`config.mk`:
```
export PLATFORM = asap7
export DESIGN_NAME = nibble_shuffle_ctrl
export DESIGN_NICKNAME = d
export VERILOG_FILES = /design/src/rtl/nibble_shuffle_ctrl.sv
export SDC_FILE = /design/constraint.sdc
export NUM_CORES = 1
export LEC_CHECK = 0
export ABC_AREA = 1
export BUFFER_PORTS_ARGS = -buffer_cell BUFx2_ASAP7_75t_R
export CORE_MARGIN = 1.5
export CORE_UTILIZATION = 45
export CORNER = TC
export DETAILED_ROUTE_END_ITERATION = 10
export GPL_ROUTABILITY_DRIVEN = 0
export PLACE_DENSITY = 0.73
export REMOVE_ABC_BUFFERS = 1
export SLEW_MARGIN = 20
export SYNTH_ARGS = -nofsm -noshare
export SYNTH_HDL_FRONTEND = slang
export SYNTH_SLANG_ARGS = --single-unit
export TNS_END_PERCENT = 10
```
`constraint.sdc`:
```
# times in ps, capacitances in fF
create_clock -name CLK -period 710 [get_ports CLK]
set_clock_uncertainty 20 [all_clocks]
set_input_delay 142 -clock CLK [delete_from_list [all_inputs] [get_ports CLK]]
set_output_delay 142 -clock CLK [all_outputs]
set_load 10 [all_outputs]
```
`src/rtl/nibble_shuffle_ctrl.sv`:
```
// Sequencer that drives a 4-lane nibble selector through two passes and
// assembles a full 32-bit nibble shuffle of two operands.
module nibble_shuffle_ctrl #(
   parameter int unsigned SEL_LAT = 1
) (
   input  logic            CLK,
   input  logic            RESET_L,
   input  logic            IN_VALID,
   output logic            IN_READY,
   input  logic [31:0]     IN_DATA_A,
   input  logic [31:0]     IN_DATA_B,
   input  logic [31:0]     IN_CTRL,
   output logic [31:0]     DATA_A,
   output logic [31:0]     DATA_B,
   output logic [3:0][2:0] sel_A,
   output logic [3:0][2:0] sel_B,
   output logic [3:0]      SEL,
   input  logic [3:0][3:0] NIBBLE_OUT,
   output logic            OUT_VALID,
   input  logic            OUT_READY,
   output logic [31:0]     RESULT,
   output logic            BUSY,
   output logic [1:0]      DBG_STATE
);

   // Handshakes: a transfer happens on a rising CLK edge where valid and
   // ready are both high; valid never drops until that edge has occurred.

   typedef enum logic [1:0] {
      IDLE  = 2'd0,
      PASS0 = 2'd1,
      PASS1 = 2'd2,
      DONE  = 2'd3
   } state_t;

   localparam logic [2:0] LAT = 3'(SEL_LAT);

   state_t      state_q, state_d;
   logic [2:0]  cnt_q, cnt_d;
   logic [31:0] data_a_q, data_a_d;
   logic [31:0] data_b_q, data_b_d;
   logic [31:0] ctrl_q, ctrl_d;
   logic [31:0] result_q, result_d;
   logic [15:0] codes;

   always_ff @(posedge CLK or negedge RESET_L) begin
      if (!RESET_L) begin
         state_q  <= IDLE;
         cnt_q    <= '0;
         data_a_q <= '0;
         data_b_q <= '0;
         ctrl_q   <= '0;
         result_q <= '0;
      end else begin
         state_q  <= state_d;
         cnt_q    <= cnt_d;
         data_a_q <= data_a_d;
         data_b_q <= data_b_d;
         ctrl_q   <= ctrl_d;
         result_q <= result_d;
      end
   end

   always_comb begin
      state_d   = state_q;
      cnt_d     = cnt_q;
      data_a_d  = data_a_q;
      data_b_d  = data_b_q;
      ctrl_d    = ctrl_q;
      result_d  = result_q;
      IN_READY  = 1'b0;
      OUT_VALID = 1'b0;
      SEL       = '0;
      sel_A     = '0;
      sel_B     = '0;
      // Low half of the code word feeds pass 0, high half feeds pass 1.
      codes     = (state_q == PASS1) ? ctrl_q[31:16] : ctrl_q[15:0];

      case (state_q)
         IDLE: begin
            IN_READY = 1'b1;
            if (IN_VALID) begin
               data_a_d = IN_DATA_A;
               data_b_d = IN_DATA_B;
               ctrl_d   = IN_CTRL;
               cnt_d    = '0;
               state_d  = PASS0;
            end
         end
         PASS0, PASS1: begin
            for (int i = 0; i < 4; i++) begin
               SEL[i]   = codes[4*i+3];
               sel_A[i] = codes[4*i +: 3];
               sel_B[i] = codes[4*i +: 3];
            end
            if (cnt_q == LAT) begin
               cnt_d = '0;
               if (state_q == PASS0) begin
                  result_d[15:0] = NIBBLE_OUT;
                  state_d        = PASS1;
               end else begin
                  result_d[31:16] = NIBBLE_OUT;
                  state_d         = DONE;
               end
            end else begin
               cnt_d = cnt_q + 3'd1;
            end
         end
         DONE: begin
            OUT_VALID = 1'b1;
            if (OUT_READY) state_d = IDLE;
         end
         default: state_d = IDLE;
      endcase
   end

   assign DATA_A    = data_a_q;
   assign DATA_B    = data_b_q;
   assign RESULT    = result_q;
   assign BUSY      = (state_q != IDLE);
   assign DBG_STATE = state_q;

endmodule

```
==> results of run 1 <==
==> layer usage <==
metal	GRT usage	up-vias
M1	-	2531
M2	0.184	3451
M3	0.134	482
M4	0.0611	139
M5	0.0388	2
M6	0	0
M7	0	-
==> metrics by stage <==
stage	area, um2	hold slack [ps]
final	121	49.2
after CTS	121	49.5
after global routing	121	52.1
after floorplan	94.3	47.0
after detailed placement	116	49.4
after global placement	116	49.4
==> logic make-up after synthesis <==
| group | after synthesis | share of synthesized area |
|---|---|---|
| DFF | 133 | 0.531 |
| other | 1 | 0.000460 |
| xor gates and xnor gates | 4 | 0.00675 |
| buffers and inverters | 172 | 0.125 |
| and+or+nand+nor | 182 | 0.174 |
| AOI/OAI and AO/OA | 149 | 0.163 |
==> where the power goes <==
part           total [mW]  switching (mW)  leakage (nW)  internal [mW]
registers           0.477          0.0971          22.8          0.380
clock network       0.216          0.0927          7.02          0.124
logic               0.985           0.676          46.3          0.309
==> synthesized netlist by cell type (3+ instances only) <==
master	number
AO21x2	90
DFFASRHQNx1	133
NOR2x2	3
BUFx2	24
OR3x1	32
AO21x1	38
NAND2x1	37
BUFx12f	12
BUFx4f	8
NOR2x1	104
INVx1	118
BUFx3	4
NAND3x1	3
OAI22x1	18
==> registers in the layout, summed over array words and instances (netlist names) <==
name	flops
DATA_A	32
cnt_q	3
ctrl_q	32
RESULT	32
DATA_B	32
DBG_STATE	2
==> worst max-delay path by stage <==
stage                 startpoint          to  cells after the start
finish              DBG_STATE[1]    sel_A[3]                      4
global route        DBG_STATE[1]    sel_B[3]                      4
CTS                 DBG_STATE[1]    sel_A[3]                      4
detailed placement  DBG_STATE[1]    sel_A[3]                      4
global placement    DBG_STATE[1]    sel_A[3]                      4
floorplan           DBG_STATE[0]  DATA_A[10]                      3
==> worst max-delay path: stages, from the launching register on <==
cell and delay, ps:
DFFASRHQNx1 113, NOR2x2 63, INVx2 90, OAI22x1 41, BUFx2 48
==> final cells by class <==
cell class | instances | area share
Tap cell | 106 | 0.0256
Sequential cell | 133 | 0.417
Multi-Input combinational cell | 335 | 0.270
Tie cell | 133 | 0.0482
Clock buffer | 21 | 0.0336
Timing Repair Buffer | 249 | 0.153
Inverter | 122 | 0.0452
Clock inverter | 10 | 0.00712
==> flow_summary.json, run 1 <==
{
  "initial_core_util": 0.459,
  "start_kind": "flip-flop",
  "p_total_mw": 1.68,
  "setup_ws_ps": 96.8,
  "dpl.cell_count": 1078,
  "multi_input_area_um2": 32.6,
  "drive_gt1_frac": 0.381,
  "dr.pass1.iters": 3,
  "cts-buffers-inserted": 17,
  "synth_top_area_frac": 0.531,
  "rows": 53,
  "min_path_type": "flip-flop to flip-flop",
  "n_fill_cell": 1124,
  "min_period_ps": 613,
  "io_pins": 245,
  "ff_latch_area_um2": 50.4,
  "ff2ff_path_depth": 5,
  "syn_area_per_cell_um2": 0.148,
  "synth-seq-area-share": 0.531,
  "tritoncts": "built",
  "p_leak_nw": 76.1,
  "root_buffer": "BUFx4",
  "worstPathRequired_ps": 548,
  "min-delay-start": "RESULT[16]",
  "maxSlewHeadroom": 0.236,
  "clock_path_buffers": 2,
  "grt_max_degree": 75,
  "drt_wl_total_um": 2120,
  "postLayoutCoreUtil": 0.583,
  "netlist_instances": 641,
  "cts_sinks": 133,
  "max_cap_violations": 0,
  "tightest_slew_ps": 244,
  "die_h_um": 17.5,
  "ys_ff_latch": 133,
  "fmax_mhz": 1630,
  "die_area_um2": 307,
  "min_to": "RESULT[16]",
  "synthesis.area_um2": 95.0,
  "nets": 1107,
  "via_count": 6605,
  "final_common_cell": "BUFx2",
  "die_x_um": 17.5,
  "dr.first_iter.drc_count": 158,
  "fin_tns_setup_ps": 0,
  "drc": 0,
  "ys_async_sr_fraction": 1.00,
  "dr_wl_m4_um": 337,
  "crit_arrival_ps": 451,
  "ctsHtreeMaxLevel": 4,
  "ant_nets": 0,
  "path_class": "flip-flop to output pin",
  "period_share": 0.864,
  "ys_warn_count": 1,
  "placement.setup.worst_slack_ps": 187,
  "synth.top_cells.by_area": "DFFASRHQNx1 53%, AO21x2 9.7%, NOR2x1 9.6%",
  "n_antenna_cell": 0,
  "drt-vias-per-instance": 5.96,
  "r2r_slack_ps": 299,
  "setup_violations": 0,
  "wl_m3_um": 853,
  "cts_setup_buffers": 0,
  "final_cell_mix": "244 x BUFx2, 133 x DFFASRHQNx1, 133 x TIEHIx1",
  "r2r-start": "DBG_STATE[1]",
  "critPathMaxFanout": 32,
  "drt-m2-wl_um": 772,
  "status": "complete, no violations",
  "hold_viol": 0,
  "ir_drop_uv": 3830,
  "rsz0062_at_grt": "false",
  "grt_pass1_vias": 6181,
  "hold_buffers": 0,
  "ctsResizeCount": 0,
  "core_um2": 207,
  "slew_viol_final": 0,
  "r2r-end": "DATA_B[13]",
  "stdcell_count": 1109,
  "grt_remaining_overflow": 0,
  "wl_per_cell_um": 1.91,
  "synth_cell_type_count": 24,
  "grt_pass1_wl_um": 3240,
  "clkLatencyLatePin_ps": 82,
  "clk_pin_slew_ps": 15,
  "synth-main-ff-cell": "DFFASRHQNx1",
  "end_kind": "output pin",
  "power_density_nw_per_um2": 13900,
  "area_growth_pct": 27.1,
  "dp_hpwl_um": 1620,
  "holdPathStages": 2,
  "track_usage": 0.0829,
  "yosysTopAreaCell": "DFFASRHQNx1",
  "io_buffers": 244
}
Power figures use the tool's default switching activity.
==> inputs of run 2 (changes only) <==
--- a/config.mk
+++ b/config.mk
@@ -8,14 +8,13 @@
 export ABC_AREA = 1
 export BUFFER_PORTS_ARGS = -buffer_cell BUFx2_ASAP7_75t_R
 export CORE_MARGIN = 1.5
-export CORE_UTILIZATION = 45
+export CORE_UTILIZATION = 40
 export CORNER = TC
 export DETAILED_ROUTE_END_ITERATION = 10
 export GPL_ROUTABILITY_DRIVEN = 0
-export PLACE_DENSITY = 0.73
+export PLACE_DENSITY = 0.66
 export REMOVE_ABC_BUFFERS = 1
 export SLEW_MARGIN = 20
 export SYNTH_ARGS = -nofsm -noshare
 export SYNTH_HDL_FRONTEND = slang
 export SYNTH_SLANG_ARGS = --single-unit
-export TNS_END_PERCENT = 10
==> run 2 against run 1 <==
Against the previous run: power grew 0.60%; worst setup slack lost 2.7 ps; count of clock-buffer cells in the layout decreased by 2; clock power hardly changed; wire length is 3.4% higher; core utilization is 5.9 points lower; sequential cell count unchanged; critical path type unchanged.
==> flow_summary.json, run 2 (synthesis gave the netlist of run 1 again) <==
{
  "area_growth_pct": 28.4,
  "die_x_um": 18.4,
  "core_um2": 233,
  "r2r-end": "DATA_B[2]",
  "cpPeakStageDelay_ps": 114,
  "power_frac_seq": 0.282,
  "path_depth": 4,
  "internal-power_uw": 814,
  "final_common_cell": "BUFx2",
  "root_buffer": "BUFx4",
  "min-delay-start": "RESULT[30]",
  "drt_wl_total_um": 2190,
  "min_path_type": "flip-flop to flip-flop",
  "r2r-start": "DBG_STATE[1]",
  "drc": 0,
  "dp_hpwl_um": 1620,
  "path_cells": "NOR2x2 -> INVx2 -> OAI22x1 -> BUFx2",
  "maxSlewHeadroom": 0.321,
  "via_count": 6570,
  "end_kind": "output pin",
  "grt_pass1_vias": 6112,
  "grt_pass1_wl_um": 3360,
  "p_leak_nw": 78.0,
  "cp_top_family": "buffers and inverters",
  "clock_power_share": 0.126,
  "setup_ws_ps": 94.2,
  "initial_core_util": 0.408,
  "switching_share": 0.518,
  "p_comb_frac": 0.592,
  "path_class": "flip-flop to output pin",
  "cp_slowest_cell": "DFFASRHQNx1",
  "rsz0062_at_grt": "false",
  "wl_per_cell_um": 1.96,
  "dr.first_iter.drc_count": 176,
  "cp-startpoint": "DBG_STATE[1]",
  "drive_gt1_frac": 0.382,
  "cts_setup_buffers": 0,
  "grt_max_degree": 183,
  "clkLatencyLatePin_ps": 83,
  "dr.pass1.iters": 4,
  "rows": 56,
  "ir_drop_uv": 4530,
  "ctsResizeCount": 0,
  "clk_pin_slew_ps": 15,
  "n_antenna_cell": 0,
  "ant_nets": 0,
  "placement.setup.worst_slack_ps": 184,
  "grt_remaining_overflow": 0,
  "power_density_nw_per_um2": 13800,
  "io_buffers": 244,
  "drt-vias-per-instance": 5.88,
  "ff2ff_path_depth": 7,
  "setup_violations": 0,
  "ctsHtreeMaxLevel": 4,
  "holdPathStages": 2,
  "die_h_um": 18.4,
  "io_pins": 245,
  "cts-buffers-inserted": 17,
  "die_area_um2": 339,
  "crit_arrival_ps": 454,
  "hold_viol": 0,
  "status": "complete, no violations",
  "slew_viol_final": 0,
  "tightest_slew_ps": 217,
  "clock_path_buffers": 2,
  "hold_buffers": 0,
  "worstPathRequired_ps": 548,
  "r2r_slack_ps": 217,
  "period_share": 0.867,
  "min_period_ps": 616,
  "cts_sinks": 133,
  "critPathMaxFanout": 32,
  "track_usage": 0.0776,
  "crit_buf_inv": 2,
  "fmax_mhz": 1620,
  "min_to": "RESULT[30]",
  "max_cap_violations": 0,
  "final_cell_mix": "244 x BUFx2, 133 x DFFASRHQNx1, 133 x TIEHIx1",
  "holdWs_ps": 49.1,
  "nets": 1108,
  "fin_tns_setup_ps": 0,
  "power_switching_uw": 874,
  "tritoncts": "built",
  "start_kind": "flip-flop"
}
## run 2: changes by cell type in the layout (fill, tap and decap cells not counted)
cell	change
INVx4	+1
INVx6	+3
BUFx10	-1
BUFx3	-2
INVx5	-2
CKINVDCx5p33	+1
BUFx24	+2
## run 2: layout make-up
class                      instances  area, um2
clock buffer                      19       3.65
clock inverter                    13       1.41
fill                            1316        111
inverter                         122       5.45
multi-input combinational        335       32.6
sequential                       133       50.4
tap                              112       3.27
tie                              133       5.82
timing repair buffer             250       19.3
## run 2: power groups by stage
| stage | Clock (mW) | Combinational [mW] | Sequential [mW] |
|---|---|---|---|
| after floorplan | 0 | 0.817 | 0.466 |
| after global placement | 0 | 0.987 | 0.482 |
| after detailed placement | 0 | 0.993 | 0.481 |
| after CTS | 0.217 | 0.995 | 0.477 |
| after global routing | 0.225 | 1.03 | 0.484 |
| final | 0.213 | 0.999 | 0.476 |
## run 2: metrics by stage
stage	utilization	instances	cell area, um2	total power [mW]
finish	0.524	1117	122	1.69
global route	0.524	1117	122	1.74
CTS	0.519	1113	121	1.69
detailed placement	0.497	1081	116	1.47
global placement	0.497	1081	116	1.47
floorplan	-	723	94.3	1.28
## run 2: worst max-delay path by stage
stage	to	slack, ps
4_1_cts	sel_B[5]	94
3_5_place_dp	sel_B[5]	184
6_report	sel_B[5]	94
2_1_floorplan	DATA_A[10]	97
5_1_grt	sel_B[5]	75
3_3_place_gp	sel_B[5]	189
## run 2: layer usage
| metal | routed length (um) | vias up | global-route usage |
|---|---|---|---|
| M1 | - | 2534 | - |
| M2 | 818 | 3407 | 0.171 |
| M3 | 829 | 485 | 0.120 |
| M4 | 372 | 136 | 0.0616 |
| M5 | 166 | 4 | 0.0397 |
| M6 | 0 | 4 | 0 |
| M7 | 0 | - | 0 |
## run 2: worst reg2reg max path: cells and delay by family (launching register included)
kind | cells | stage delay [ps]
and+or+nand+nor | 3 | 150
DFF | 1 | 112
AOI/OAI and AO/OA | 1 | 22
buffers and inverters | 3 | 171
==> inputs of run 3 (changes only) <==
--- a/config.mk
+++ b/config.mk
@@ -12,7 +12,7 @@
 export CORNER = TC
 export DETAILED_ROUTE_END_ITERATION = 10
 export GPL_ROUTABILITY_DRIVEN = 0
-export PLACE_DENSITY = 0.66
+export PLACE_DENSITY = 0.76
 export REMOVE_ABC_BUFFERS = 1
 export SLEW_MARGIN = 20
 export SYNTH_ARGS = -nofsm -noshare
==> run 3 against run 2 <==
Against the previous run: sequential power is essentially flat; clock power grew 6%; global-route usage shrank 0.051 points; combinational power shrank 0.7%; first-iteration DRC count shrank 12%; register-to-register slack gained 74 ps; non-clock buffer count grew 1; power grew 0.35%.
==> flow_summary.json, run 3 (synthesis gave the netlist of run 1 again) <==
{
  "path_cells": "NOR2x2 -> INVx2 -> OAI22x1 -> BUFx2",
  "tritoncts": "built",
  "status": "complete, no violations",
  "track_usage": 0.0771,
  "ctsHtreeMaxLevel": 4,
  "via_count": 6624,
  "power_density_nw_per_um2": 13800,
  "multi_input_area_um2": 32.6,
  "cts_setup_buffers": 0,
  "n_antenna_cell": 0,
  "grt_remaining_overflow": 0,
  "die_x_um": 18.4,
  "r2r_slack_ps": 291,
  "dr.pass1.iters": 4,
  "worstPathRequired_ps": 548,
  "grt_pass1_wl_um": 3340,
  "initial_core_util": 0.408,
  "clk_pin_slew_ps": 16,
  "ff_latch_area_um2": 50.4,
  "p_leak_nw": 77.6,
  "min_period_ps": 617,
  "drt_wl_total_um": 2190,
  "period_share": 0.869,
  "rsz0062_at_grt": "false",
  "ir_drop_uv": 4910,
  "cp_slowest_cell": "DFFASRHQNx1",
  "r2r-end": "ctrl_q[7]",
  "core_um2": 233,
  "clkLatencyLatePin_ps": 84,
  "clock_path_buffers": 2,
  "n_fill_cell": 1230,
  "ant_nets": 0,
  "cp_top_family": "buffers and inverters",
  "fin_tns_setup_ps": 0,
  "slew_viol_final": 0,
  "setup_violations": 0,
  "ctsResizeCount": 0,
  "dp_hpwl_um": 1630,
  "drive_gt1_frac": 0.383,
  "critPathMaxFanout": 32,
  "min_to": "RESULT[24]",
  "rows": 56,
  "io_buffers": 244,
  "fmax_mhz": 1620,
  "nets": 1109,
  "hold_viol": 0,
  "holdPathStages": 2,
  "start_kind": "flip-flop",
  "tightest_slew_ps": 224,
  "min_path_type": "flip-flop to flip-flop",
  "crit_buf_inv": 2,
  "grt_max_degree": 79,
  "min-delay-start": "RESULT[24]",
  "crit_arrival_ps": 455,
  "final_cell_mix": "243 x BUFx2, 133 x DFFASRHQNx1, 133 x TIEHIx1",
  "cts-buffers-inserted": 17,
  "grt_pass1_vias": 6133,
  "wl_per_cell_um": 1.96,
  "path_class": "flip-flop to output pin",
  "r2r-start": "DBG_STATE[1]",
  "drc": 0,
  "io_pins": 245,
  "end_kind": "output pin",
  "ff2ff_path_depth": 5,
  "hold_buffers": 0,
  "cts_sinks": 133,
  "max_cap_violations": 0,
  "p_total_mw": 1.69,
  "area_growth_pct": 29.1,
  "root_buffer": "BUFx4",
  "dr.first_iter.drc_count": 155,
  "die_area_um2": 339,
  "maxSlewHeadroom": 0.300,
  "die_h_um": 18.4,
  "drt-vias-per-instance": 5.92,
  "cp-startpoint": "DBG_STATE[1]",
  "final_common_cell": "BUFx2",
  "cpPeakStageDelay_ps": 115
}
run 3: cell types whose count changed in the layout (fill, tap and decap cells not counted), sizes merged:
cell / before / now
CKINVDC: 1 / 4
BUF: 269 / 270
INV: 134 / 131
run 3: worst max path at each step:
| stage | end | cells past startpoint |
|---|---|---|
| after floorplan | DATA_A[10] | 3 |
| after global placement | sel_B[4] | 4 |
| after detailed placement | sel_B[4] | 4 |
| after CTS | sel_B[4] | 4 |
| after global routing | sel_A[4] | 4 |
| final | sel_B[4] | 4 |
run 3: final cells by class:
| type | count | area share |
|---|---|---|
| inverters | 122 | 0.0444 |
| flip-flops and latches | 133 | 0.411 |
| tie cells | 133 | 0.0474 |
| multi-input cells | 335 | 0.266 |
| clock buffers | 19 | 0.0305 |
| clock inverters | 13 | 0.0181 |
| repair buffers | 251 | 0.156 |
| well taps | 112 | 0.0266 |
run 3: report_power, final:
group	switching, mW	total (mW)	leakage (nW)	internal (mW)
clock	0.106	0.226	7.30	0.121
combinational	0.679	0.992	47.5	0.313
sequential	0.0968	0.476	22.8	0.380
total	0.881	1.69	77.6	0.813
run 3: stage by stage:
| step | setup WS (ps) | instance area (um2) | hold slack (ps) | instances | util |
|---|---|---|---|---|---|
| 6_report | 92.7 | 123 | 49.1 | 1118 | 0.527 |
| 5_1_grt | 72.6 | 123 | 49.3 | 1118 | 0.527 |
| 4_1_cts | 92.1 | 122 | 49.1 | 1115 | 0.524 |
| 3_5_place_dp | 186 | 116 | 49.2 | 1083 | 0.498 |
| 3_3_place_gp | 187 | 116 | 49.0 | 1083 | 0.498 |
| 2_1_floorplan | 96.9 | 94.3 | 47.0 | 723 | - |
run 3: worst register-to-register path: stages (launching register included):
cell and delay (ps):
DFFASRHQNx1 113, NAND2x2 47, NOR2x2 79, BUFx6f 83, NOR2x1 37, AO21x2 21
run 3: metal layers:
metal | wire (um) | global-route usage | part of all wire | up-vias
M5 | 153 | 0.0363 | 0.070 | 6
M7 | 0 | 0 | 0 | -
M2 | 783 | 0.168 | 0.36 | 3466
M4 | 377 | 0.0647 | 0.17 | 132
M1 | - | - | - | 2536
M3 | 871 | 0.120 | 0.40 | 480
M6 | 0 | 0 | 0 | 4
